Note: the PDK is modified. The flow below ran on ASAP7 with modified .lib files, in which the cells' delays, pin capacitances and power were randomly rescaled. The results are therefore not those of the original ASAP7. The other PDK files (.lef, .gds, wire RC) are unchanged.

==> src/rtl/alu_sequencer_if.sv <==
// alu_sequencer_if
// Request/response bus of the ALU sequencer.
//   req_valid/req_ready : request handshake; req_op, req_a, req_b, req_dec carry the operation
//   rsp_valid/rsp_ready : response handshake; rsp_res is the result, rsp_flags is {N,V,Z,C}
// master: the requester (testbench / upstream); slave: the sequencer.
interface alu_sequencer_if;
   logic       req_valid;
   logic       req_ready;
   logic [3:0] req_op;
   logic [7:0] req_a;
   logic [7:0] req_b;
   logic       req_dec;
   logic       rsp_valid;
   logic       rsp_ready;
   logic [7:0] rsp_res;
   logic [3:0] rsp_flags;

   modport master (output req_valid, req_op, req_a, req_b, req_dec, rsp_ready,
                   input  req_ready, rsp_valid, rsp_res, rsp_flags);
   modport slave  (input  req_valid, req_op, req_a, req_b, req_dec, rsp_ready,
                   output req_ready, rsp_valid, rsp_res, rsp_flags);
endinterface

==> src/rtl/alu_sequencer.sv <==
// alu_sequencer
// Sequences 6502-style ALU operations onto an external combinational ALU.
// Ports:
//   clk, rst_n        : clock, asynchronous active-low reset
//   bus (slave)       : request channel (op/a/b/dec) and response channel (res, flags {N,V,Z,C})
//   sum_en..sr_en     : ALU function select (at most one high), inv_en inverts alu_b for the adder
//   alu_a/alu_b/alu_cin : ALU operands
//   alu_res/alu_cout  : ALU results, combinational from the operands in the same cycle
// Optional feature: define ALU_SEQUENCER_DECIMAL_EN to enable BCD correction for ADC/SBC
// when req_dec=1 (one extra FIX cycle). Without it req_dec is ignored.
module alu_sequencer (
   input  logic           clk,
   input  logic           rst_n,
   alu_sequencer_if.slave bus,
   output logic           sum_en,
   output logic           and_en,
   output logic           eor_en,
   output logic           or_en,
   output logic           sr_en,
   output logic           inv_en,
   output logic [7:0]     alu_a,
   output logic [7:0]     alu_b,
   output logic           alu_cin,
   input  logic [7:0]     alu_res,
   input  logic           alu_cout
);
   localparam logic [3:0] OP_ADC = 4'd0, OP_SBC = 4'd1, OP_AND = 4'd2, OP_EOR = 4'd3,
                          OP_ORA = 4'd4, OP_CMP = 4'd5, OP_ASL = 4'd6, OP_LSR = 4'd7,
                          OP_ROL = 4'd8, OP_ROR = 4'd9, OP_CLC = 4'd10, OP_SEC = 4'd11;

   typedef enum logic [1:0] {IDLE, EXEC, FIX, RESP} state_t;
   state_t state, nxt;

   logic [3:0] op_r;
   logic [7:0] a_r, b_r;
   logic [7:0] bin_res_r;
   logic       cout_r, v_r;
   logic [7:0] res_r;
   logic [3:0] flags_r;
   logic       c_in, v_now, need_fix;
   logic [1:0] res_nz;
   logic [7:0] fin_res;
   logic [3:0] fin_flags;
   logic       fin_c, fin_v;

   function automatic logic [1:0] nz_of(input logic [7:0] r);
      return {r[7], (r == 8'd0)};
   endfunction

   assign c_in   = flags_r[0];
   assign res_nz = nz_of(alu_res);
   // Binary overflow of the adder: b' is the inverted operand for SBC.
   assign v_now  = (a_r[7] == ((op_r == OP_SBC) ? ~b_r[7] : b_r[7])) & (alu_res[7] != a_r[7]);

`ifdef ALU_SEQUENCER_DECIMAL_EN
   logic       dec_r;
   logic [7:0] corr, corr_r;
   logic [4:0] lo_sum;
   logic       lo_fix, hi_fix;

   // Correction amount is derived from the binary EXEC result and applied in FIX.
   always_comb begin
      if (op_r == OP_SBC) begin
         lo_sum = {1'b0, a_r[3:0]} + {1'b0, ~b_r[3:0]} + {4'd0, c_in};
         lo_fix = ~lo_sum[4];
         hi_fix = ~alu_cout;
      end else begin
         lo_sum = {1'b0, a_r[3:0]} + {1'b0, b_r[3:0]} + {4'd0, c_in};
         lo_fix = (lo_sum > 5'd9);
         hi_fix = alu_cout | (alu_res > 8'h99);
      end
      corr = {1'b0, hi_fix, hi_fix, 2'b00, lo_fix, lo_fix, 1'b0};
   end

   assign need_fix = (op_r == OP_ROR) || (dec_r && ((op_r == OP_ADC) || (op_r == OP_SBC)));

   always_ff @(posedge clk or negedge rst_n) begin
      if (!rst_n) begin
         dec_r  <= 1'b0;
         corr_r <= 8'd0;
      end else begin
         if (state == IDLE && bus.req_valid) dec_r <= bus.req_dec;
         if (state == EXEC) corr_r <= corr;
      end
   end
`else
   logic unused_dec;
   assign unused_dec = bus.req_dec;
   assign need_fix   = (op_r == OP_ROR);
`endif

   // ---- state register ----
   always_ff @(posedge clk or negedge rst_n) begin
      if (!rst_n) state <= IDLE;
      else        state <= nxt;
   end

   // ---- next state ----
   always_comb begin
      nxt = state;
      case (state)
         IDLE:    if (bus.req_valid) nxt = EXEC;
         EXEC:    nxt = need_fix ? FIX : RESP;
         FIX:     nxt = RESP;
         RESP:    if (bus.rsp_ready) nxt = IDLE;
         default: nxt = IDLE;
      endcase
   end

   // ---- outputs: handshake and ALU drive ----
   always_comb begin
      bus.req_ready = (state == IDLE);
      bus.rsp_valid = (state == RESP);
      sum_en  = 1'b0;
      and_en  = 1'b0;
      eor_en  = 1'b0;
      or_en   = 1'b0;
      sr_en   = 1'b0;
      inv_en  = 1'b0;
      alu_a   = 8'd0;
      alu_b   = 8'd0;
      alu_cin = 1'b0;
      if (state == EXEC) begin
         alu_a = a_r;
         alu_b = b_r;
         case (op_r)
            OP_ADC: begin sum_en = 1'b1; alu_cin = c_in; end
            OP_SBC: begin sum_en = 1'b1; inv_en = 1'b1; alu_cin = c_in; end
            OP_CMP: begin sum_en = 1'b1; inv_en = 1'b1; alu_cin = 1'b1; end
            OP_AND: and_en = 1'b1;
            OP_EOR: eor_en = 1'b1;
            OP_ORA: or_en  = 1'b1;
            OP_ASL: begin sum_en = 1'b1; alu_b = a_r; end
            OP_ROL: begin sum_en = 1'b1; alu_b = a_r; alu_cin = c_in; end
            OP_LSR, OP_ROR: sr_en = 1'b1;
            default: ;
         endcase
      end else if (state == FIX) begin
         alu_a = bin_res_r;
         if (op_r == OP_ROR) begin
            // Old carry rotates into bit 7; flags_r is not updated until RESP.
            or_en = 1'b1;
            alu_b = {c_in, 7'd0};
         end
`ifdef ALU_SEQUENCER_DECIMAL_EN
         else if (op_r == OP_SBC) begin
            sum_en  = 1'b1;
            inv_en  = 1'b1;
            alu_b   = corr_r;
            alu_cin = 1'b1;
         end else begin
            sum_en = 1'b1;
            alu_b  = corr_r;
         end
`endif
      end
   end

   // Final result and flags, valid in the last ALU step (EXEC or FIX).
   always_comb begin
      fin_res   = alu_res;
      fin_flags = flags_r;
      fin_c     = alu_cout;
      fin_v     = v_now;
      if (state == FIX) begin
         fin_v = v_r;
         fin_c = (op_r == OP_ADC) ? (cout_r | alu_cout) : cout_r;
      end
      case (op_r)
         OP_ADC, OP_SBC:                 fin_flags = {res_nz[1], fin_v, res_nz[0], fin_c};
         OP_CMP: begin
            fin_res   = a_r;
            fin_flags = {res_nz[1], flags_r[2], res_nz[0], alu_cout};
         end
         OP_AND, OP_EOR, OP_ORA:         fin_flags = {res_nz[1], flags_r[2], res_nz[0], flags_r[0]};
         OP_ASL, OP_LSR, OP_ROL, OP_ROR: fin_flags = {res_nz[1], flags_r[2], res_nz[0], fin_c};
         OP_CLC: begin fin_res = a_r; fin_flags = {flags_r[3:1], 1'b0}; end
         OP_SEC: begin fin_res = a_r; fin_flags = {flags_r[3:1], 1'b1}; end
         default: fin_res = 8'd0;
      endcase
   end

   // ---- operand latch, EXEC capture, flag update on entry to RESP ----
   always_ff @(posedge clk or negedge rst_n) begin
      if (!rst_n) begin
         op_r      <= 4'd0;
         a_r       <= 8'd0;
         b_r       <= 8'd0;
         bin_res_r <= 8'd0;
         cout_r    <= 1'b0;
         v_r       <= 1'b0;
         res_r     <= 8'd0;
         flags_r   <= 4'd0;
      end else begin
         if (state == IDLE && bus.req_valid) begin
            op_r <= bus.req_op;
            a_r  <= bus.req_a;
            b_r  <= bus.req_b;
         end
         if (state == EXEC) begin
            bin_res_r <= alu_res;
            cout_r    <= alu_cout;
            v_r       <= v_now;
         end
         if ((state == EXEC || state == FIX) && nxt == RESP) begin
            res_r   <= fin_res;
            flags_r <= fin_flags;
         end
      end
   end

   assign bus.rsp_res   = res_r;
   assign bus.rsp_flags = flags_r;
endmodule

==> src/flat_wrapper.sv <==
// flat-port wrapper written by rule: the top's interface ports become plain ports
module alu_sequencer_flat 
  (clk, rst_n, sum_en, and_en, eor_en, or_en, sr_en, inv_en, alu_a, alu_b, alu_cin, alu_res, alu_cout, bus_req_valid, bus_req_op, bus_req_a, bus_req_b, bus_req_dec, bus_rsp_ready, bus_req_ready, bus_rsp_valid, bus_rsp_res, bus_rsp_flags);
  alu_sequencer_if bus_i ();
  input  logic clk;
  input  logic rst_n;
  output logic sum_en;
  output logic and_en;
  output logic eor_en;
  output logic or_en;
  output logic sr_en;
  output logic inv_en;
  output logic [7:0] alu_a;
  output logic [7:0] alu_b;
  output logic alu_cin;
  input  logic [7:0] alu_res;
  input  logic alu_cout;
  input wire logic [$bits(bus_i.req_valid)-1:0] bus_req_valid;
  input wire logic [$bits(bus_i.req_op)-1:0] bus_req_op;
  input wire logic [$bits(bus_i.req_a)-1:0] bus_req_a;
  input wire logic [$bits(bus_i.req_b)-1:0] bus_req_b;
  input wire logic [$bits(bus_i.req_dec)-1:0] bus_req_dec;
  input wire logic [$bits(bus_i.rsp_ready)-1:0] bus_rsp_ready;
  output wire logic [$bits(bus_i.req_ready)-1:0] bus_req_ready;
  output wire logic [$bits(bus_i.rsp_valid)-1:0] bus_rsp_valid;
  output wire logic [$bits(bus_i.rsp_res)-1:0] bus_rsp_res;
  output wire logic [$bits(bus_i.rsp_flags)-1:0] bus_rsp_flags;
  assign bus_i.req_valid = bus_req_valid;
  assign bus_i.req_op = bus_req_op;
  assign bus_i.req_a = bus_req_a;
  assign bus_i.req_b = bus_req_b;
  assign bus_i.req_dec = bus_req_dec;
  assign bus_i.rsp_ready = bus_rsp_ready;
  assign bus_req_ready = bus_i.req_ready;
  assign bus_rsp_valid = bus_i.rsp_valid;
  assign bus_rsp_res = bus_i.rsp_res;
  assign bus_rsp_flags = bus_i.rsp_flags;
  alu_sequencer u_core (.clk(clk), .rst_n(rst_n), .bus(bus_i), .sum_en(sum_en), .and_en(and_en), .eor_en(eor_en), .or_en(or_en), .sr_en(sr_en), .inv_en(inv_en), .alu_a(alu_a), .alu_b(alu_b), .alu_cin(alu_cin), .alu_res(alu_res), .alu_cout(alu_cout));
endmodule
==> config.mk <==
export PLATFORM = asap7
export DESIGN_NAME = alu_sequencer_flat
export DESIGN_NICKNAME = d
export VERILOG_FILES = /design/src/rtl/alu_sequencer_if.sv /design/src/rtl/alu_sequencer.sv /design/src/flat_wrapper.sv
export SDC_FILE = /design/constraint.sdc
export NUM_CORES = 1
export LEC_CHECK = 0
export ABC_AREA = 1
export BC_NLDM_LIB_FILES = /design/modified/asap7sc7p5t_AO_RVT_FF_nldm_211120.lib /design/modified/asap7sc7p5t_INVBUF_RVT_FF_nldm_220122.lib /design/modified/asap7sc7p5t_OA_RVT_FF_nldm_211120.lib /design/modified/asap7sc7p5t_SIMPLE_RVT_FF_nldm_211120.lib /design/modified/asap7sc7p5t_SEQ_RVT_FF_nldm_220123.lib
export BUFFER_PORTS_ARGS = -buffer_cell BUFx4_ASAP7_75t_R
export CAP_MARGIN = 20
export CORE_ASPECT_RATIO = 1.4
export CORE_UTILIZATION = 55
export CORNER = BC
export DETAILED_ROUTE_END_ITERATION = 7
export MAX_ROUTING_LAYER = M5
export PLACE_DENSITY = 0.84
export SYNTH_ARGS = -nofsm -noshare
export SYNTH_HDL_FRONTEND = slang
export SYNTH_SLANG_ARGS = --single-unit
==> constraint.sdc <==
# times in ps, capacitances in fF
create_clock -name clk -period 200 [get_ports clk]
set_clock_uncertainty 20 [all_clocks]
set_input_delay 10 -clock clk [delete_from_list [all_inputs] [get_ports clk]]
set_output_delay 10 -clock clk [all_outputs]
set_load 2 [all_outputs]
==> asap7_excerpts/config.mk <==
# Some lines of asap7/config.mk
# The design's config.mk overrides what is set with ?=.
export DONT_USE_CELLS          = *x1p*_ASAP7* *xp*_ASAP7*
export DONT_USE_CELLS          += SDF* ICG*
export IO_PLACER_H             ?= M4
export IO_PLACER_V             ?= M5
export MIN_ROUTING_LAYER       ?= M2
export MIN_CLK_ROUTING_LAYER   ?= M4
export MAX_ROUTING_LAYER       ?= M7
==> asap7_excerpts/tech.lef <==
# Some lines of asap7/lef/asap7_tech_1x_201209.lef
LAYER M2
  TYPE ROUTING ;
  DIRECTION HORIZONTAL ;
  WIDTH 0.018 ;
  PITCH 0.045 0.036 ;
END M2
LAYER M3
  TYPE ROUTING ;
  DIRECTION VERTICAL ;
  PITCH 0.036 ;
  WIDTH 0.018 ;
END M3
LAYER M4
  TYPE ROUTING ;
  DIRECTION HORIZONTAL ;
  PITCH 0.048 ;
  WIDTH 0.024 ;
END M4
LAYER M5
  TYPE ROUTING ;
  DIRECTION VERTICAL ;
  PITCH 0.048 ;
  WIDTH 0.024 ;
END M5
LAYER M6
  TYPE ROUTING ;
  DIRECTION HORIZONTAL ;
  PITCH 0.064 ;
  WIDTH 0.032 ;
END M6
LAYER M7
  TYPE ROUTING ;
  DIRECTION VERTICAL ;
  PITCH 0.064 ;
  WIDTH 0.032 ;
  TYPE ROUTING ;
  DIRECTION VERTICAL ;
END M7
# Some lines of asap7/lef/asap7sc7p5t_28_R_1x_220121a.lef
SITE asap7sc7p5t
  CLASS CORE ;
  SIZE 0.054 BY 0.270 ;
END asap7sc7p5t
==> asap7_excerpts/setRC.tcl <==
# Some lines of asap7/setRC.tcl
# Resistance in kohm and capacitance in fF, per um of wire. Final timing uses extracted values instead.
set_layer_rc -layer M2 -resistance 4.62311E-02 -capacitance 1.84542E-01
set_layer_rc -layer M3 -resistance 3.63251E-02 -capacitance 1.53955E-01
set_layer_rc -layer M4 -resistance 2.03083E-02 -capacitance 1.89434E-01
set_layer_rc -layer M5 -resistance 1.93005E-02 -capacitance 1.71593E-01
set_layer_rc -layer M6 -resistance 1.18619E-02 -capacitance 1.76146E-01
set_layer_rc -layer M7 -resistance 1.25311E-02 -capacitance 1.47030E-01
set_wire_rc -signal -resistance 3.23151E-02 -capacitance 1.73323E-01
set_wire_rc -clock -resistance 5.13971E-02 -capacitance 1.44549E-01
==> asap7_excerpts/modified/cells.lib <==
/* modified .lib (not the original values) */
/* An excerpt, not the whole library; the values are the modified ones that the flow read. It holds,
   for a selection of cell families, the type with the most instances after synthesis (run 1). It
   also covers part of the worst setup path after synthesis (run 1). Some of that path's arcs have
   their delay table, with only the index points near the path's slews and loads. The other tables
   are samples, cut to their first index points. All files have the units and conditions of the
   first. Other cells, attributes and tables are omitted. */
/* /design/modified/asap7sc7p5t_AO_RVT_FF_nldm_211120.lib (modified) */
library (asap7sc7p5t_AO_RVT_FF_nldm_211120) {
  delay_model : table_lookup;
  capacitive_load_unit (1,ff);
  leakage_power_unit : "1pW";
  time_unit : "1ps";
  voltage_unit : "1V";
  input_threshold_pct_fall : 50;
  input_threshold_pct_rise : 50;
  nom_voltage : 0.77;
  output_threshold_pct_fall : 50;
  output_threshold_pct_rise : 50;
  slew_lower_threshold_pct_fall : 10;
  slew_lower_threshold_pct_rise : 10;
  slew_upper_threshold_pct_fall : 90;
  slew_upper_threshold_pct_rise : 90;
  lu_table_template (delay_template_7x7_x1) {
    variable_1 : input_net_transition;
    variable_2 : total_output_net_capacitance;
  }
  power_lut_template (power_template_7x7_x1) {
    variable_1 : input_transition_time;
    variable_2 : total_output_net_capacitance;
  }
  cell (AO21x1_ASAP7_75t_R) {
    area : 0.08748;
    leakage_power () {
      value : 50.8494;
    }
    pin (Y) {
      direction : output;
      function : "(A1 * A2) + (B)";
      max_capacitance : 46.08;
      internal_power () {
        related_pin : "B";
        when : "(!A1 * !A2)";
        rise_power (power_template_7x7_x1) {
          index_1 ("5, 10");
          index_2 ("0.72, 1.44, 2.88");
          values ( \
            "0.151967, 0.159116, 0.165316", \
            "0.14467, 0.150553, 0.15697" \
          );
        }
      }
    }
    pin (A1) {
      direction : input;
      capacitance : 0.76261;
    }
    pin (A2) {
      direction : input;
      capacitance : 0.780033;
    }
    pin (B) {
      direction : input;
      capacitance : 0.780389;
    }
  }
  cell (AOI21x1_ASAP7_75t_R) {
    area : 0.11664;
    pin (Y) {
      direction : output;
      function : "(!A1 * !B) + (!A2 * !B)";
      max_capacitance : 23.04;
      timing () {
        related_pin : "A2";
        timing_sense : negative_unate;
        timing_type : combinational;
        cell_rise (delay_template_7x7_x1) {
          index_1 ("5, 10, 20");
          index_2 ("2.88, 5.76, 11.52");
          values ( \
            "8.8032, 13.7018, 23.4753", \
            "9.62174, 14.518, 24.3345", \
            "11.2311, 16.1758, 25.978" \
          );
        }
      }
    }
    pin (A1) {
      direction : input;
      capacitance : 1.52494;
    }
    pin (A2) {
      direction : input;
      capacitance : 1.34042;
    }
    pin (B) {
      direction : input;
      capacitance : 1.52719;
    }
  }
}
/* /design/modified/asap7sc7p5t_INVBUF_RVT_FF_nldm_220122.lib (modified) */
library (asap7sc7p5t_INVBUF_RVT_FF_nldm_211120) {
  lu_table_template (delay_template_7x7_x1) {
    variable_1 : input_net_transition;
    variable_2 : total_output_net_capacitance;
  }
  cell (BUFx2_ASAP7_75t_R) {
    area : 0.0729;
    leakage_power () {
      value : 39.1404;
    }
    pin (Y) {
      direction : output;
      function : "A";
      max_capacitance : 92.16;
    }
    pin (A) {
      direction : input;
      capacitance : 0.796318;
    }
  }
  cell (BUFx6f_ASAP7_75t_R) {
    area : 0.1458;
    pin (Y) {
      direction : output;
      function : "A";
      max_capacitance : 184.32;
      timing () {
        related_pin : "A";
        timing_sense : positive_unate;
        timing_type : combinational;
        cell_rise (delay_template_7x7_x1) {
          index_1 ("20, 40");
          index_2 ("11.52, 23.04");
          values ( \
            "14.545, 18.5058", \
            "17.1689, 21.1283" \
          );
        }
      }
    }
    pin (A) {
      direction : input;
      capacitance : 1.83976;
    }
  }
  cell (INVx1_ASAP7_75t_R) {
    area : 0.04374;
    leakage_power () {
      value : 25.1145;
    }
    pin (Y) {
      direction : output;
      function : "!A";
      max_capacitance : 46.08;
    }
    pin (A) {
      direction : input;
      capacitance : 0.690553;
    }
  }
  cell (INVx2_ASAP7_75t_R) {
    area : 0.05832;
    pin (Y) {
      direction : output;
      function : "!A";
      max_capacitance : 92.16;
      timing () {
        related_pin : "A";
        timing_sense : negative_unate;
        timing_type : combinational;
        cell_rise (delay_template_7x7_x1) {
          index_1 ("5, 10");
          index_2 ("1.44, 2.88");
          values ( \
            "3.8151, 5.33139", \
            "4.89641, 6.65283" \
          );
        }
      }
    }
    pin (A) {
      direction : input;
      capacitance : 1.33365;
    }
  }
}
/* /design/modified/asap7sc7p5t_OA_RVT_FF_nldm_211120.lib (modified) */
library (asap7sc7p5t_OA_RVT_FF_nldm_211120) {
  lu_table_template (delay_template_7x7_x1) {
    variable_1 : input_net_transition;
    variable_2 : total_output_net_capacitance;
  }
  cell (OA21x2_ASAP7_75t_R) {
    area : 0.10206;
    leakage_power () {
      value : 65.1162;
    }
    pin (Y) {
      direction : output;
      function : "(A1 * B) + (A2 * B)";
      max_capacitance : 92.16;
      timing () {
        related_pin : "A1";
        timing_sense : positive_unate;
        timing_type : combinational;
        cell_rise (delay_template_7x7_x1) {
          index_1 ("5, 10");
          index_2 ("1.44, 2.88");
          values ( \
            "15.9379, 18.5166", \
            "17.4271, 20.0065" \
          );
        }
      }
    }
    pin (A1) {
      direction : input;
      capacitance : 0.630724;
    }
    pin (A2) {
      direction : input;
      capacitance : 0.66146;
    }
    pin (B) {
      direction : input;
      capacitance : 0.649047;
    }
  }
}
/* /design/modified/asap7sc7p5t_SIMPLE_RVT_FF_nldm_211120.lib (modified) */
library (asap7sc7p5t_SIMPLE_RVT_FF_nldm_250407) {
  lu_table_template (delay_template_7x7) {
    variable_1 : input_net_transition;
    variable_2 : total_output_net_capacitance;
  }
  power_lut_template (power_template_7x7) {
    variable_1 : input_transition_time;
    variable_2 : total_output_net_capacitance;
  }
  cell (AND2x4_ASAP7_75t_R) {
    area : 0.1458;
    pin (Y) {
      direction : output;
      function : "(A * B)";
      max_capacitance : 184.32;
      timing () {
        related_pin : "A";
        timing_sense : positive_unate;
        timing_type : combinational;
        cell_fall (delay_template_7x7) {
          index_1 ("5, 10, 20");
          index_2 ("2.88, 5.76");
          values ( \
            "10.4185, 12.0472", \
            "11.6584, 13.2875", \
            "14.0698, 15.6976" \
          );
        }
      }
    }
    pin (A) {
      direction : input;
      capacitance : 1.47806;
    }
    pin (B) {
      direction : input;
      capacitance : 1.42436;
    }
  }
  cell (AND3x1_ASAP7_75t_R) {
    area : 0.08748;
    cell_leakage_power : 32.886;
    leakage_power () {
      value : 32.886;
    }
    pin (Y) {
      direction : output;
      function : "(A * B * C)";
      max_capacitance : 46.08;
    }
    pin (A) {
      direction : input;
      capacitance : 0.855852;
    }
    pin (B) {
      direction : input;
      capacitance : 0.802306;
    }
    pin (C) {
      direction : input;
      capacitance : 0.845496;
    }
  }
  cell (NAND2x1_ASAP7_75t_R) {
    area : 0.08748;
    cell_leakage_power : 34.3207;
    leakage_power () {
      value : 34.3207;
    }
    pin (Y) {
      direction : output;
      function : "(!A) + (!B)";
      max_capacitance : 46.08;
      internal_power () {
        related_pin : "B";
        rise_power (power_template_7x7) {
          index_1 ("5, 10, 20");
          index_2 ("0.72, 1.44");
          values ( \
            "0.300431, 0.328468", \
            "0.274011, 0.298336", \
            "0.26467, 0.279222" \
          );
        }
      }
    }
    pin (A) {
      direction : input;
      capacitance : 1.13293;
    }
    pin (B) {
      direction : input;
      capacitance : 1.13458;
    }
  }
  cell (NAND2x2_ASAP7_75t_R) {
    area : 0.1458;
    pin (Y) {
      direction : output;
      function : "(!A) + (!B)";
      max_capacitance : 92.16;
      timing () {
        related_pin : "B";
        timing_sense : negative_unate;
        timing_type : combinational;
        cell_rise (delay_template_7x7) {
          index_1 ("5, 10");
          index_2 ("1.44, 2.88, 5.76");
          values ( \
            "3.80553, 5.06549, 7.45986", \
            "4.75378, 6.02514, 8.4309" \
          );
        }
      }
    }
    pin (A) {
      direction : input;
      capacitance : 2.20404;
    }
    pin (B) {
      direction : input;
      capacitance : 2.33285;
    }
  }
  cell (NOR2x1_ASAP7_75t_R) {
    area : 0.08748;
    cell_leakage_power : 17.8904;
    leakage_power () {
      value : 17.8904;
    }
    pin (Y) {
      direction : output;
      function : "(!A * !B)";
      max_capacitance : 46.08;
      timing () {
        related_pin : "A";
        timing_sense : negative_unate;
        timing_type : combinational;
        cell_rise (delay_template_7x7) {
          index_1 ("5, 10, 20");
          index_2 ("0.72, 1.44");
          values ( \
            "5.56019, 7.10824", \
            "6.55892, 8.15638", \
            "7.8456, 9.75021" \
          );
        }
      }
    }
    pin (A) {
      direction : input;
      capacitance : 1.31822;
    }
    pin (B) {
      direction : input;
      capacitance : 1.33607;
    }
  }
  cell (OR4x1_ASAP7_75t_R) {
    area : 0.10206;
    cell_leakage_power : 38.9254;
    leakage_power () {
      value : 38.9254;
    }
    pin (Y) {
      direction : output;
      function : "(A) + (B) + (C) + (D)";
      max_capacitance : 46.08;
      timing () {
        related_pin : "A";
        timing_sense : positive_unate;
        timing_type : combinational;
        cell_rise (delay_template_7x7) {
          index_1 ("5, 10");
          index_2 ("0.72, 1.44");
          values ( \
            "10.1698, 12.2696", \
            "11.6229, 13.7252" \
          );
        }
      }
    }
    pin (A) {
      direction : input;
      capacitance : 0.775177;
    }
    pin (B) {
      direction : input;
      capacitance : 0.724101;
    }
    pin (C) {
      direction : input;
      capacitance : 0.722554;
    }
    pin (D) {
      direction : input;
      capacitance : 0.743923;
    }
  }
  cell (TIEHIx1_ASAP7_75t_R) {
    area : 0.04374;
    cell_leakage_power : 0.354587;
    leakage_power () {
      value : 0.354587;
    }
    pin (H) {
      direction : output;
      function : "1";
    }
  }
}
/* /design/modified/asap7sc7p5t_SEQ_RVT_FF_nldm_220123.lib (modified) */
library (asap7sc7p5t_SEQ_RVT_FF_nldm_220123) {
  lu_table_template (delay_template_7x7) {
    variable_1 : input_net_transition;
    variable_2 : total_output_net_capacitance;
  }
  power_lut_template (passive_power_template_7x1) {
    variable_1 : input_transition_time;
  }
  cell (DFFASRHQNx1_ASAP7_75t_R) {
    area : 0.37908;
    leakage_power () {
      value : 116.309;
    }
    pin (QN) {
      direction : output;
      function : "IQN";
      max_capacitance : 46.08;
      timing () {
        related_pin : "CLK";
        timing_sense : non_unate;
        timing_type : rising_edge;
        cell_fall (delay_template_7x7) {
          index_1 ("5, 10");
          index_2 ("2.88, 5.76, 11.52, 23.04");
          values ( \
            "46.7566, 56.3899, 71.9257, 99.6584", \
            "48.2945, 57.9249, 73.4601, 101.169" \
          );
        }
      }
    }
    pin (CLK) {
      direction : input;
      capacitance : 0.633972;
      internal_power () {
        when : "(!D * !RESETN * !SETN * !QN)";
        rise_power (passive_power_template_7x1) {
          index_1 ("5, 10, 20");
          values ( \
            "0.27429, 0.270321, 0.266477" \
          );
        }
      }
    }
    pin (D) {
      direction : input;
      capacitance : 0.785521;
    }
    pin (RESETN) {
      direction : input;
      capacitance : 1.01167;
    }
    pin (SETN) {
      direction : input;
      capacitance : 1.46722;
    }
    ff (IQN,IQNN) {
      clear : "!SETN";
      clocked_on : "CLK";
      next_state : "!D";
      preset : "!RESETN";
    }
  }
}
The following results are with the modified .lib, not the original.
* Cells and area after synthesis (run 1), for the excerpt's cell types
** Instances and area
- DFFASRHQNx1 :: count 44, total area 16.680 um2
- NAND2x1 :: count 40, total area 3.499 um2
- INVx1 :: count 39, total area 1.706 um2
- AO21x1 :: count 37, total area 3.237 um2
- AOI21x1 :: count 19, total area 2.216 um2
- AND3x1 :: count 18, total area 1.575 um2
- NOR2x1 :: count 18, total area 1.575 um2
- OA21x2 :: count 9, total area 0.919 um2
- BUFx2 :: count 7, total area 0.510 um2
- NAND2x2 :: count 4, total area 0.583 um2
- INVx2 :: count 4, total area 0.233 um2
- BUFx6f :: count 3, total area 0.437 um2
- AND2x4 :: count 1, total area 0.146 um2
- OR4x1 :: count 1, total area 0.102 um2
- TIEHIx1 :: count 1, total area 0.044 um2
- other types (10) :: count 56, total area 6.648 um2
- all cells :: count 301, total area 40.110 um2

* Worst setup path after synthesis (run 1), arc by arc
OpenSTA, ideal clock, no wires.
** Start of the path
- Path type :: register -> register
- Clock arrival at the launching flip-flop :: 0.0 ps
** Arc by arc
- DFFASRHQNx1 :: timing arc CLK to QN, transitions rise to fall, input slew 0.0 ps, fanout 6, load capacitance 8.67 fF, cell delay 62.7 ps, output arrival 62.7 ps
- NAND2x2 :: timing arc A to Y, transitions fall to rise, input slew 53.8 ps, fanout 3, load capacitance 4.52 fF, cell delay 15.2 ps, output arrival 77.9 ps
- INVx3 :: timing arc A to Y, transitions rise to fall, input slew 17.2 ps, fanout 2, load capacitance 2.58 fF, cell delay 5.7 ps, output arrival 83.6 ps
- AND2x4 :: timing arc A to Y, transitions fall to fall, input slew 6.7 ps, fanout 5, load capacitance 4.53 fF, cell delay 11.8 ps, output arrival 95.4 ps
- AOI21x1 :: timing arc A2 to Y, transitions fall to rise, input slew 6.7 ps, fanout 3, load capacitance 4.81 fF, cell delay 12.4 ps, output arrival 107.7 ps
- BUFx6f :: timing arc A to Y, transitions rise to rise, input slew 22.0 ps, fanout 10, load capacitance 12.74 fF, cell delay 15.2 ps, output arrival 123.0 ps
- NAND3x1 :: timing arc A to Y, transitions rise to fall, input slew 12.0 ps, fanout 1, load capacitance 1.33 fF, cell delay 5.0 ps, output arrival 128.0 ps
- INVx2 :: timing arc A to Y, transitions fall to rise, input slew 7.2 ps, fanout 1, load capacitance 1.13 fF, cell delay 3.9 ps, output arrival 131.9 ps
- NAND2x1 :: timing arc A to Y, transitions rise to fall, input slew 4.3 ps, fanout 1, load capacitance 2.33 fF, cell delay 5.3 ps, output arrival 137.2 ps
- NAND2x2 :: timing arc B to Y, transitions fall to rise, input slew 8.4 ps, fanout 1, load capacitance 0.79 fF, cell delay 3.9 ps, output arrival 141.1 ps
** At the end point
- Arrival time :: 141.1 ps
- Required time :: 165.5 ps
- Slack :: 24.4 ps

The following results are with the modified .lib, not the original.
==> out/qor.csv, run 1 <==
stage,metric,value,unit
power,total design power,0.00300,W
drt,drt wl/cell,2.02,µm
timing,setup TNS,-33.7,ps
worst_setup_path,Crit Path Class,register to output pin,
drt,antenna-violating nets left,0,
timing,Period minus WS final,206,ps
grt,vias in the first global route,3600,
outcome,failing checks,setup timing,
worst_setup_path,crit path max fanout,5,
run,max cap viols,0,
drt,via/cell ratio,6.45,
logic_synthesis,most common library cells after synthesis,"44 x DFFASRHQNx1, 40 x NAND2x1, 39 x INVx1, 37 x AO21x1, 19 x AOI21x1",
clocking,CTS tree,done,
logic_synthesis,warnings from Yosys,1,
cells_and_area,nets@finish,615,
power,worst vdd ir,11.7,mV
floorplan,chip height,12.1,µm
worst_setup_path,slowest cell on the critical path,DFFASRHQNx1,
grt,first-pass GRT wire length,1.70,mm
timing,RSZ-0062 raised after global routing,true,
drt,drt drc,0,
power,Clk pwr share,6.6,%
clocking,root buffer cell,BUFx2,
place,Post-DP Area,51.1,µm²
floorplan,core footprint,71.7,µm²
cells_and_area,Fillers,195,
drt,M4 wire length,149,µm
grt,GRT overflow,0,
worst_hold_path,Worst Hold Class,input pin to register,
logic_synthesis,"count leader, synth",DFFASRHQNx1,
place,hpwl dp,619,µm
timing,Slew Limit Fails,0,
grt,largest net degree at the start of global routing,45,
logic_synthesis,cell taking the most area after synthesis,DFFASRHQNx1,
logic_synthesis,share of the synthesized area in the top cell type,41.6,%
power,share of power burned in combinational logic,74.1,%
grt,GRT Total Usage,15.3,%
timing,Tightest Pin Transition,132,ps
floorplan,row count,37,
power,Flop pwr share,19.3,%
drt,vias post-DR,4231,
logic_synthesis,ys flop type,DFFASRHQNx1,
clocking,clk buf depth,2,
power,PwrDens,46200,nW/µm²
drt,detailed-routed wire length on M3,751,µm
floorplan,IO Pins,71,
timing,fin worst setup slack,-5.78,ps
place,Cells after DPL,486,
worst_setup_path,CP top delay family,flip-flops,
timing,crit share post-route,103,%
worst_setup_path,CP Cell Sequence,BUFx3 > BUFx6f > NOR2x2 > AND2x4 > AND3x1 > AO21x1 > BUFx4f,
cells_and_area,diode count,0,
clocking,H-tree Lvls,2,
logic_synthesis,synthesized instance count,301,
logic_synthesis,Seq cells post-synth,44,
timing,Max Clk Rate,4860,MHz
logic_synthesis,Mapped Avg Cell Area,0.133,µm²
floorplan,Die Span X,9.22,µm
floorplan,die area,112,µm²
power,Int Power,0.00149,W
logic_synthesis,sequential-to-total area share from yosys stat,41.6,%
worst_setup_path,CP Launch Type,register,
cells_and_area,share of cells above drive strength 1,52.1,%
logic_synthesis,"Async S/R FF share, synth",100,%
drt,wl on M2,369,µm
cells_and_area,Layout Cells excl Fill,656,
worst_setup_path,CP Data Required Time,170,ps
timing,worst rel slew slack,58.9,%
drt,TritonRoute pass-1 iters,4,
drt,Routed WL,1.33,mm
worst_setup_path,critical path's largest stage delay,55,ps
outcome,status,"finished, violations left",
timing,Final Setup Violations,13,
power,Switch Pwr,0.00150,W
clocking,total CTS buffers,5,
worst_setup_path,WP buf/inv,3,
clocking,CTS Sinks,44,
place,routability congestion estimate,0.564,
logic_synthesis,Mapped Area,40.1,µm²
worst_setup_path,Critical Path Sink Type,output pin,
clocking,clock slew at reported path FFs,29,ps
place,Port Buffers,69,
power,switching share of power,50.1,%
logic_synthesis,Synth area leaders,"DFFASRHQNx1 42%, NAND2x1 8.7%, AO21x1 8.1%",
cells_and_area,post-route cell area,64.8,µm²
drt,DRT iter0 DRCs,83,
cells_and_area,Layout area overhead,61.6,%
power,Pleak,18.2,nW
cells_and_area,area taken by multi-input logic gates,20.3,µm²
worst_setup_path,Arrival @ worst endpoint,176,ps
timing,Fin. Hold Viols,0,
logic_synthesis,post-synthesis cell type count,25,
drt,Top Metal Used,M5,
clocking,clock insertion delay at the later pin of the skew report,36,ps
floorplan,Initial Utilization,55.9,%
cells_and_area,Reg area,16.7,µm²
## cell usage in the layout, fill, tap and decap left out, drive strengths merged
cell type and instances:
BUF 248, TIEHI 44, INV 50, AO22 8, AND3 18, DFFASRHQN 44
OR4 1, AND2 15, NOR2 23, AND4 1, OAI21 2, AO21 37
OA21 9, AOI21 19, NAND3 7, AOI22 9, NAND2 45, AO32 2
## cells by family (layout without fill, tap and decap cells)
kind of cell / count (synthesis) / after routing / synth area share [%]
simple gates: 109 / 110 / 26.6
compound gates: 86 / 86 / 22.9
buf+inv: 61 / 298 / 8.80
flops: 44 / 44 / 41.6
other cells: 1 / 44 / 0.109
## sequential cells by signal, summed over array words and instances, names as in the netlist
name	flops
u_core.bin_res_r	8
u_core.a_r	8
u_core.cout_r	1
u_core.bus.rsp_res	8
u_core.b_r	8
u_core.state	2
u_core.bus.rsp_flags	4
u_core.v_r	1
u_core.op_r	4
## worst reg2reg max path, stage delays in order, from the launching register on
cell         delay, ps
DFFASRHQNx1         55
BUFx3               16
BUFx6f              11
NOR2x2               9
AND2x4              14
AOI21x1             12
BUFx6f              18
NOR2x1              16
AOI21x1              7
BUFx2               10
## metal layers
metal  global-route usage, %  vias to the layer above
M1                         -                     1493
M2                      21.9                     2236
M3                      28.0                      431
M4                      2.97                       71
M5                      3.55                        0
M6                         -                        0
M7                         -                        -
## area by class of cell
cell class,count,share of cell area [%]
Tap cell,74,3.33
Inverter,47,3.64
Clock buffer,5,0.562
Sequential cell,44,25.7
Clock inverter,3,0.495
Multi-Input combinational cell,196,31.3
Tie cell,44,2.97
Timing Repair Buffer,243,32.0
## worst paths after layout
| path | cells after the start | slack (ps) | to | from |
|---|---|---|---|---|
| worst max-delay path | 7 | -6 | alu_b[7] | u_core.op_r[3]$_DFFE_PN0P_ |
| max in group asynchronous | 4 | 132 | u_core.a_r[0]$_DFFE_PN0P_ | rst_n |
| worst min-delay path | 5 | 0.02 | u_core.state[0]$_DFF_PN0_ | bus_req_valid |
| worst max register to register | 9 | -1 | u_core.bus.rsp_res[6]$_DFFE_PN0P_ | u_core.op_r[3]$_DFFE_PN0P_ |
| min in group asynchronous | 4 | 1 | u_core.bin_res_r[2]$_DFFE_PN0P_ | rst_n |
| worst min register to register | 3 | 24 | u_core.bus.rsp_flags[3]$_DFFE_PN0P_ | u_core.bus.rsp_flags[3]$_DFFE_PN0P_ |
## power by group through the flow
stage / Clock [W] / Combinational (W) / Sequential (W)
floorplan: 0 / 0.00138 / 0.000600
global placement: 0 / 0.00172 / 0.000587
detailed placement: 0 / 0.00173 / 0.000590
CTS: 0.000193 / 0.00202 / 0.000565
global route: 0.000203 / 0.00228 / 0.000584
finish: 0.000198 / 0.00222 / 0.000578
## timing repair
item                       in CTS  in global routing
hold endpoints to repair       88                 25
cloned                          1                  0
gates resized for setup        12                 15
setup endpoints to repair      23                 15
pin swaps                       5                  7
setup buffers                  10                  5
hold buffers                  103                 43
## per-stage QoR
| stage | hold slack [ps] | worst slack [ps] | util, % |
|---|---|---|---|
| after floorplan | -26.9 | 24.4 | - |
| after global placement | -1.21 | 20.3 | 71.3 |
| after detailed placement | -1.14 | 18.2 | 71.3 |
| after CTS | -31.0 | -0.721 | 84.8 |
| after global routing | 0.539 | -8.14 | 90.4 |
| final | 0.0150 | -5.78 | 90.4 |
No activity file was read; power rests on OpenSTA's default activity.
==> run 2, diff against run 1 <==
--- a/config.mk
+++ b/config.mk
@@ -9,12 +9,12 @@
 export BC_NLDM_LIB_FILES = /design/modified/asap7sc7p5t_AO_RVT_FF_nldm_211120.lib /design/modified/asap7sc7p5t_INVBUF_RVT_FF_nldm_220122.lib /design/modified/asap7sc7p5t_OA_RVT_FF_nldm_211120.lib /design/modified/asap7sc7p5t_SIMPLE_RVT_FF_nldm_211120.lib /design/modified/asap7sc7p5t_SEQ_RVT_FF_nldm_220123.lib
 export BUFFER_PORTS_ARGS = -buffer_cell BUFx4_ASAP7_75t_R
 export CAP_MARGIN = 20
-export CORE_ASPECT_RATIO = 1.4
-export CORE_UTILIZATION = 55
+export CORE_ASPECT_RATIO = 1.25
+export CORE_UTILIZATION = 45
 export CORNER = BC
 export DETAILED_ROUTE_END_ITERATION = 7
 export MAX_ROUTING_LAYER = M5
-export PLACE_DENSITY = 0.84
+export PLACE_DENSITY = 0.71
 export SYNTH_ARGS = -nofsm -noshare
 export SYNTH_HDL_FRONTEND = slang
 export SYNTH_SLANG_ARGS = --single-unit
The following results are with the modified .lib, not the original.
==> run 2 against run 1 <==
Compared with the run above:
- the flow finishes with violations (hold timing)
- clock power hardly changed
- flip-flop and latch count did not move
- sequential power down 2%
- hold slack got worse by 1.7 ps
- wire length is 22% lower
- non-clock buffer count fell by 3
- die area increased by 18%
- via count is 11% lower
- setup slack better by 8.2 ps
- sequential share of layout area increased by 0.19 points
- cell count shrank 0.15%
- largest cell class is now multi-input gates
- largest power group unchanged
==> out/qor.csv, run 2 (synthesized netlist as in run 1, its figures left out) <==
stage,metric,value,unit,change
timing,Max Clk Rate,5060,MHz,+4.2%
timing,crit share post-route,98.8,%,-4.1 points
place,Place WS,21.3,ps,+3.04 ps
timing,final hold slack,-1.73,ps,-1.75 ps
timing,Tightest Pin Transition,128,ps,-3.94 ps
clocking,clock insertion delay at the later pin of the skew report,34,ps,-2 ps
place,Cells after DPL,488,,+0.41%
timing,Period minus WS final,198,ps,-8.24 ps
drt,drt wl/cell,1.57,µm,-22%
cells_and_area,"commonest cells after routing, fill and taps aside","148 x BUFx2, 68 x BUFx4, 44 x DFFASRHQNx1, 44 x TIEHIx1",,
worst_setup_path,crit path max fanout,6,,+1
cells_and_area,Fillers,448,,+130%
power,Switch Pwr,0.00140,W,-6.5%
drt,Routed WL,1.03,mm,-22%
floorplan,die area,131,µm²,+18%
timing,fin worst setup slack,2.46,ps,+8.24 ps
power,Pleak,17.8,nW,-2.1%
clocking,H-tree Lvls,2,,unchanged
drt,drt drc,0,,unchanged
power,worst vdd ir,11.5,mV,-1.9%
floorplan,core footprint,85.9,µm²,+20%
clocking,root buffer cell,BUFx2,,
worst_setup_path,reg2reg start,u_core.op_r[1]$_DFFE_PN0P_,,
clocking,CTS tree,done,,
worst_setup_path,CP Launch Type,register,,
floorplan,chip height,12.6,µm,+3.7%
worst_setup_path,CP Cell Sequence,BUFx3 > NOR2x1 > NAND2x2 > NAND2x1 > OA21x2 > BUFx4,,
grt,GRT Total Usage,11.7,%,-3.6 points
power,Int Power,0.00148,W,-0.81%
run,max cap viols,0,,unchanged
power,Flop pwr share,19.6,%,+0.3 points
place,Port Buffers,69,,unchanged
worst_setup_path,reg2reg setup slack,4,ps,+5 ps
floorplan,row count,38,,+2.7%
floorplan,IO Pins,71,,unchanged
worst_setup_path,Crit Path Class,register to output pin,,
drt,via/cell ratio,5.73,,-11%
cells_and_area,nets@finish,612,,-0.49%
worst_setup_path,CP Data Required Time,170,ps,about the same
worst_setup_path,Reg2Reg Depth,10,,+1
power,share of power burned in combinational logic,73.4,%,-0.7 points
cells_and_area,diode count,0,,unchanged
outcome,failing checks,hold timing,,
timing,Final Setup Violations,0,,-13
drt,vias post-DR,3754,,-11%
worst_setup_path,Arrival @ worst endpoint,168,ps,-8 ps
outcome,status,"finished, violations left",,
power,PwrDens,44800,nW/µm²,-3.0%
clocking,CTS Sinks,44,,unchanged
worst_hold_path,Worst Hold Class,input pin to asynchronous set/reset pin,,
grt,first-pass GRT wire length,1.57,mm,-7.5%
timing,Slew Limit Fails,0,,unchanged
floorplan,Initial Utilization,46.7,%,-9.2 points
timing,worst rel slew slack,60.1,%,+1.2 points
worst_setup_path,R2R Path End,u_core.bus.rsp_res[2]$_DFFE_PN0P_,,
worst_setup_path,slowest cell on the critical path,DFFASRHQNx1,,
worst_setup_path,critical path's largest stage delay,45,ps,-11 ps
drt,DRT iter0 DRCs,58,,-30%
clocking,total CTS buffers,5,,unchanged
floorplan,Die Span X,10.4,µm,+13%
grt,largest net degree at the start of global routing,45,,unchanged
cells_and_area,share of cells above drive strength 1,51.6,%,-0.42 points
timing,RSZ-0062 raised after global routing,true,,
drt,TritonRoute pass-1 iters,4,,unchanged
timing,Fin. Hold Viols,4,,+4
cells_and_area,"most common cell after layout, fill and taps aside",BUFx2,,
power,switching share of power,48.7,%,-1.5 points
drt,antenna-violating nets left,0,,unchanged
grt,GRT overflow,0,,unchanged
cells_and_area,Layout area overhead,60.5,%,
clocking,clk buf depth,2,,unchanged
grt,vias in the first global route,3406,,-5.4%
cells_and_area,Layout Cells excl Fill,655,,-0.15%
clocking,clock slew at reported path FFs,28,ps,about the same
place,hpwl dp,644,µm,+4.0%
worst_setup_path,Critical Path Sink Type,output pin,,
place,routability congestion estimate,0.587,,+4.1%
power,Clk pwr share,7.0,%,+0.4 points
[run 2: cell count changes in the layout (fill, tap and decap cells not counted), moves of 2 or more]
cell and delta:
BUFx3 +5, BUFx4 +6, BUFx2 -3, BUFx6f -3
BUFx4f -6, BUFx5 -2, INVx6 -2, INVx5 +2
[run 2: power by group through the flow]
stage	Combinational, W	Sequential, W	Clock (W)
after floorplan	0.00138	0.000600	0
after global placement	0.00174	0.000581	0
after detailed placement	0.00175	0.000584	0
after CTS	0.00196	0.000565	0.000200
after global routing	0.00220	0.000576	0.000207
final	0.00212	0.000566	0.000201
[run 2: final cells by class]
type                       instances  area (µm²)  area share, %
tie                               44        1.92           2.99
clock buffer                       6       0.539          0.838
sequential                        44        16.7           25.9
clock inverter                     2       0.204          0.317
tap                               76        2.22           3.44
timing repair buffer             240        20.2           31.4
inverter                          47        2.38           3.69
multi-input combinational        196        20.2           31.4
[run 2: metal layers]
metal | up-vias | global-route usage, % | wire length [µm]
M1 | 1487 | - | -
M2 | 2014 | 19.4 | 360
M3 | 208 | 19.4 | 560
M4 | 45 | 1.80 | 72
M5 | 0 | 3.12 | 38
M6 | 0 | - | 0
M7 | - | - | 0
[run 2: how the worst max path moves through the flow]
stage	from	to	slack, ps	depth (start not counted)
2_1_floorplan	u_core.op_r[1]$_DFFE_PN0P_	u_core.bus.rsp_flags[2]$_DFFE_PN0P_	24	9
6_report	u_core.op_r[1]$_DFFE_PN0P_	sum_en	2	6
5_1_grt	u_core.op_r[1]$_DFFE_PN0P_	sum_en	-2	7
3_3_place_gp	u_core.op_r[2]$_DFFE_PN0P_	u_core.bus.rsp_res[6]$_DFFE_PN0P_	23	7
4_1_cts	u_core.op_r[1]$_DFFE_PN0P_	sum_en	-5	7
3_5_place_dp	u_core.op_r[2]$_DFFE_PN0P_	u_core.bus.rsp_res[3]$_DFFE_PN0P_	21	7
[run 2: per-stage QoR]
stage | power, W | area, µm² | TNS (ps) | utilization [%]
after floorplan | 0.00198 | 42.0 | 0 | -
after CTS | 0.00273 | 59.9 | -9.92 | 69.8
after detailed placement | 0.00234 | 51.3 | 0 | 59.7
final | 0.00289 | 64.4 | 0 | 75.0
after global placement | 0.00232 | 51.3 | 0 | 59.7
after global routing | 0.00298 | 64.4 | -6.75 | 75.0
[run 2: critical path, delay by kind of cell, from the launching register on]
kind                   cells  cell delay (ps)
AOI/OAI and AO/OA          1               21
buffers and inverters      2               31
DFF                        1               45
and+or+nand+nor            3               34
[run 2: repair_timing]
action | in CTS | in global routing
hold buffers | 103 | 40
setup endpoints to repair | 19 | 19
cloned | 0 | 1
setup buffers | 4 | 11
resized for setup | 4 | 15
hold endpoints to repair | 88 | 24
pin swaps | 0 | 6
==> run 3, diff against run 2 <==
--- a/config.mk
+++ b/config.mk
@@ -14,7 +14,7 @@
 export CORNER = BC
 export DETAILED_ROUTE_END_ITERATION = 7
 export MAX_ROUTING_LAYER = M5
-export PLACE_DENSITY = 0.71
+export PLACE_DENSITY_LB_ADDON = 0.15
 export SYNTH_ARGS = -nofsm -noshare
 export SYNTH_HDL_FRONTEND = slang
 export SYNTH_SLANG_ARGS = --single-unit
==> constraint.sdc (replaced) <==
# times in ps, capacitances in fF
create_clock -name clk -period 220 [get_ports clk]
set_clock_uncertainty 20 [all_clocks]
set_input_delay 11 -clock clk [delete_from_list [all_inputs] [get_ports clk]]
set_output_delay 11 -clock clk [all_outputs]
set_load 2 [all_outputs]
The following results are with the modified .lib, not the original.
==> run 3 against run 2 <==
Compared with the run above:
- the run still ends with hold timing unresolved
- combinational power decreased by 15%
- clock power decreased by 24%
- power decreased by 15%
- cell count decreased by 2.7%
- global-route usage decreased by 0.63 points
- sequential power decreased by 9.5%
- largest cell class unchanged
==> out/qor.csv, run 3 (synthesized netlist as in run 1, its figures left out) <==
stage,metric,value,unit,change
outcome,status,"finished, violations left",,
outcome,failing checks,hold timing,,
worst_setup_path,reg2reg start,u_core.state[1]$_DFF_PN0_,,
clocking,total CTS buffers,5,,unchanged
clocking,H-tree Lvls,2,,unchanged
timing,setup TNS,0,ps,unchanged
drt,TritonRoute pass-1 iters,2,,-2
drt,vias post-DR,3611,,-3.8%
drt,detailed-routed wire length on M3,474,µm,-15%
cells_and_area,Fillers,467,,+4.2%
clocking,clock slew at reported path FFs,27,ps,about the same
worst_setup_path,Crit Path Class,register to output pin,,
place,hpwl dp,628,µm,-2.4%
power,share of power burned in combinational logic,73.0,%,-0.4 points
power,PwrDens,39700,nW/µm²,-11%
drt,Top Metal Used,M5,,
cells_and_area,diode count,0,,unchanged
power,worst vdd ir,9.63,mV,-16%
timing,final hold slack,-7.76,ps,-6.03 ps
cells_and_area,Layout area overhead,54.6,%,
cells_and_area,"most common cell after layout, fill and taps aside",BUFx2,,
worst_setup_path,CP Cell Sequence,BUFx3 > NOR2x1 > NAND2x1 > NAND2x2 > INVx3 > NAND2x1 > AO21x1 > BUFx4,,
floorplan,row count,38,,unchanged
power,Flop pwr share,20.8,%,+1.2 points
timing,Slew Limit Fails,0,,unchanged
place,Port Buffers,69,,unchanged
worst_setup_path,R2R Path End,u_core.b_r[6]$_DFFE_PN0P_,,
run,max cap viols,0,,unchanged
drt,Routed WL,918,µm,-11%
timing,Fin. Hold Viols,4,,unchanged
drt,antenna-violating nets left,0,,unchanged
worst_setup_path,slowest cell on the critical path,DFFASRHQNx1,,
grt,first-pass GRT wire length,1.50,mm,-4.5%
clocking,CTS tree,done,,
grt,largest net degree at the start of global routing,45,,unchanged
grt,GRT Total Usage,11.1,%,-0.63 points
worst_setup_path,reg2reg setup slack,11,ps,+7 ps
floorplan,Die Span X,10.4,µm,unchanged
drt,via/cell ratio,5.67,,-1.1%
floorplan,chip height,12.6,µm,unchanged
cells_and_area,share of cells above drive strength 1,48.1,%,-3.5 points
place,routability congestion estimate,0.601,,+2.4%
grt,vias in the first global route,3387,,-0.56%
clocking,clk buf depth,2,,unchanged
worst_hold_path,Worst Hold Class,input pin to asynchronous set/reset pin,,
power,Clk pwr share,6.2,%,-0.8 points
worst_setup_path,critical path's largest stage delay,53,ps,+8 ps
clocking,CTS Sinks,44,,unchanged
timing,worst rel slew slack,54.0,%,-6.1 points
cells_and_area,"commonest cells after routing, fill and taps aside","146 x BUFx2, 69 x BUFx4, 44 x DFFASRHQNx1, 44 x TIEHIx1, 41 x INVx1",,
floorplan,IO Pins,71,,unchanged
floorplan,core footprint,85.9,µm²,unchanged
power,Pleak,16.7,nW,-6.1%
worst_setup_path,CP Launch Type,register,,
drt,M4 wire length,85,µm,+18%
clocking,root buffer cell,BUFx2,,
power,Int Power,0.00126,W,-15%
drt,drt wl/cell,1.44,µm,-8.4%
drt,drt drc,0,,unchanged
drt,DRT iter0 DRCs,54,,-6.9%
cells_and_area,post-route cell area,62.0,µm²,-3.7%
worst_setup_path,crit path max fanout,10,,+4
power,Switch Pwr,0.00120,W,-15%
clocking,clock insertion delay at the later pin of the skew report,33,ps,about the same
worst_setup_path,"most used cell, CP",NAND2x1,,
timing,RSZ-0062 raised after global routing,false,,
worst_setup_path,Arrival @ worst endpoint,184,ps,+17 ps
worst_setup_path,Critical Path Sink Type,output pin,,
timing,Period minus WS final,215,ps,
power,switching share of power,48.7,%,+0.065 points
drt,wl on M2,333,µm,-7.5%
clocking,post-CTS sizing,0,,-4
timing,Tightest Pin Transition,147,ps,+19.6 ps
floorplan,Initial Utilization,46.7,%,unchanged
floorplan,die area,131,µm²,unchanged
timing,crit share post-route,97.9,%,
worst_setup_path,Reg2Reg Depth,8,,-2
timing,Max Clk Rate,4640,MHz,
worst_setup_path,CP Data Required Time,189,ps,+19 ps
cells_and_area,nets@finish,594,,-2.9%
cells_and_area,post-layout util,72.2,%,-2.8 points
place,Post-DP Area,50.8,µm²,-0.91%
grt,GRT overflow,0,,unchanged
timing,Final Setup Violations,0,,unchanged
run 3: power by group through the flow:
stage	combinational, W	clock (W)	sequential, W
2_1_floorplan	0.00125	0	0.000545
6_report	0.00180	0.000153	0.000512
5_1_grt	0.00187	0.000163	0.000522
3_3_place_gp	0.00155	0	0.000534
3_5_place_dp	0.00156	0	0.000536
4_1_cts	0.00175	0.000154	0.000513
run 3: layout make-up:
cell class	instances	area, µm²	share of cell area, %
tie	44	1.92	3.10
inverter	47	2.23	3.60
clock inverter	3	0.204	0.329
tap	76	2.22	3.57
multi-input combinational	195	19.9	32.0
clock buffer	5	0.365	0.588
sequential	44	16.7	26.9
timing repair buffer	223	18.5	29.9
run 3: how the worst max path moves through the flow:
stage | startpoint | to | slack, ps | cells past startpoint
floorplan | u_core.op_r[1]$_DFFE_PN0P_ | u_core.bus.rsp_flags[2]$_DFFE_PN0P_ | 44 | 9
global placement | u_core.state[1]$_DFF_PN0_ | u_core.b_r[6]$_DFFE_PN0P_ | 32 | 5
detailed placement | u_core.state[1]$_DFF_PN0_ | u_core.b_r[6]$_DFFE_PN0P_ | 30 | 5
CTS | u_core.op_r[3]$_DFFE_PN0P_ | alu_b[7] | 8 | 8
global route | u_core.op_r[3]$_DFFE_PN0P_ | alu_b[7] | 3 | 8
finish | u_core.op_r[3]$_DFFE_PN0P_ | alu_b[7] | 5 | 8
run 3: worst max-delay path: cells and delay by family (launching register included):
family,cells,cell delay (ps)
AOI/OAI and AO/OA,1,10
DFF,1,53
buffers and inverters,3,45
and+or+nand+nor,4,37
run 3: stage by stage:
step | setup WS (ps) | total power (W) | std cells | hold slack [ps]
floorplan | 44.4 | 0.00180 | 344 | -25.9
global placement | 32.1 | 0.00208 | 484 | 1.36
detailed placement | 29.9 | 0.00209 | 484 | 1.13
CTS | 7.63 | 0.00242 | 598 | -28.0
global route | 2.53 | 0.00256 | 637 | 2.12
finish | 4.59 | 0.00246 | 637 | -7.76
run 3: timing repair:
item | in CTS | in global routing
hold endpoints to repair | 88 | 23
setup buffers | 4 | 0
hold buffers | 102 | 39
endpoints found under the setup margin | 13 | 0
run 3: layer usage:
| layer | up-vias | GRT usage [%] |
|---|---|---|
| M4 | 40 | 2.60 |
| M7 | - | - |
| M6 | 0 | - |
| M2 | 1903 | 18.8 |
| M3 | 218 | 18.2 |
| M5 | 0 | 1.95 |
| M1 | 1450 | - |
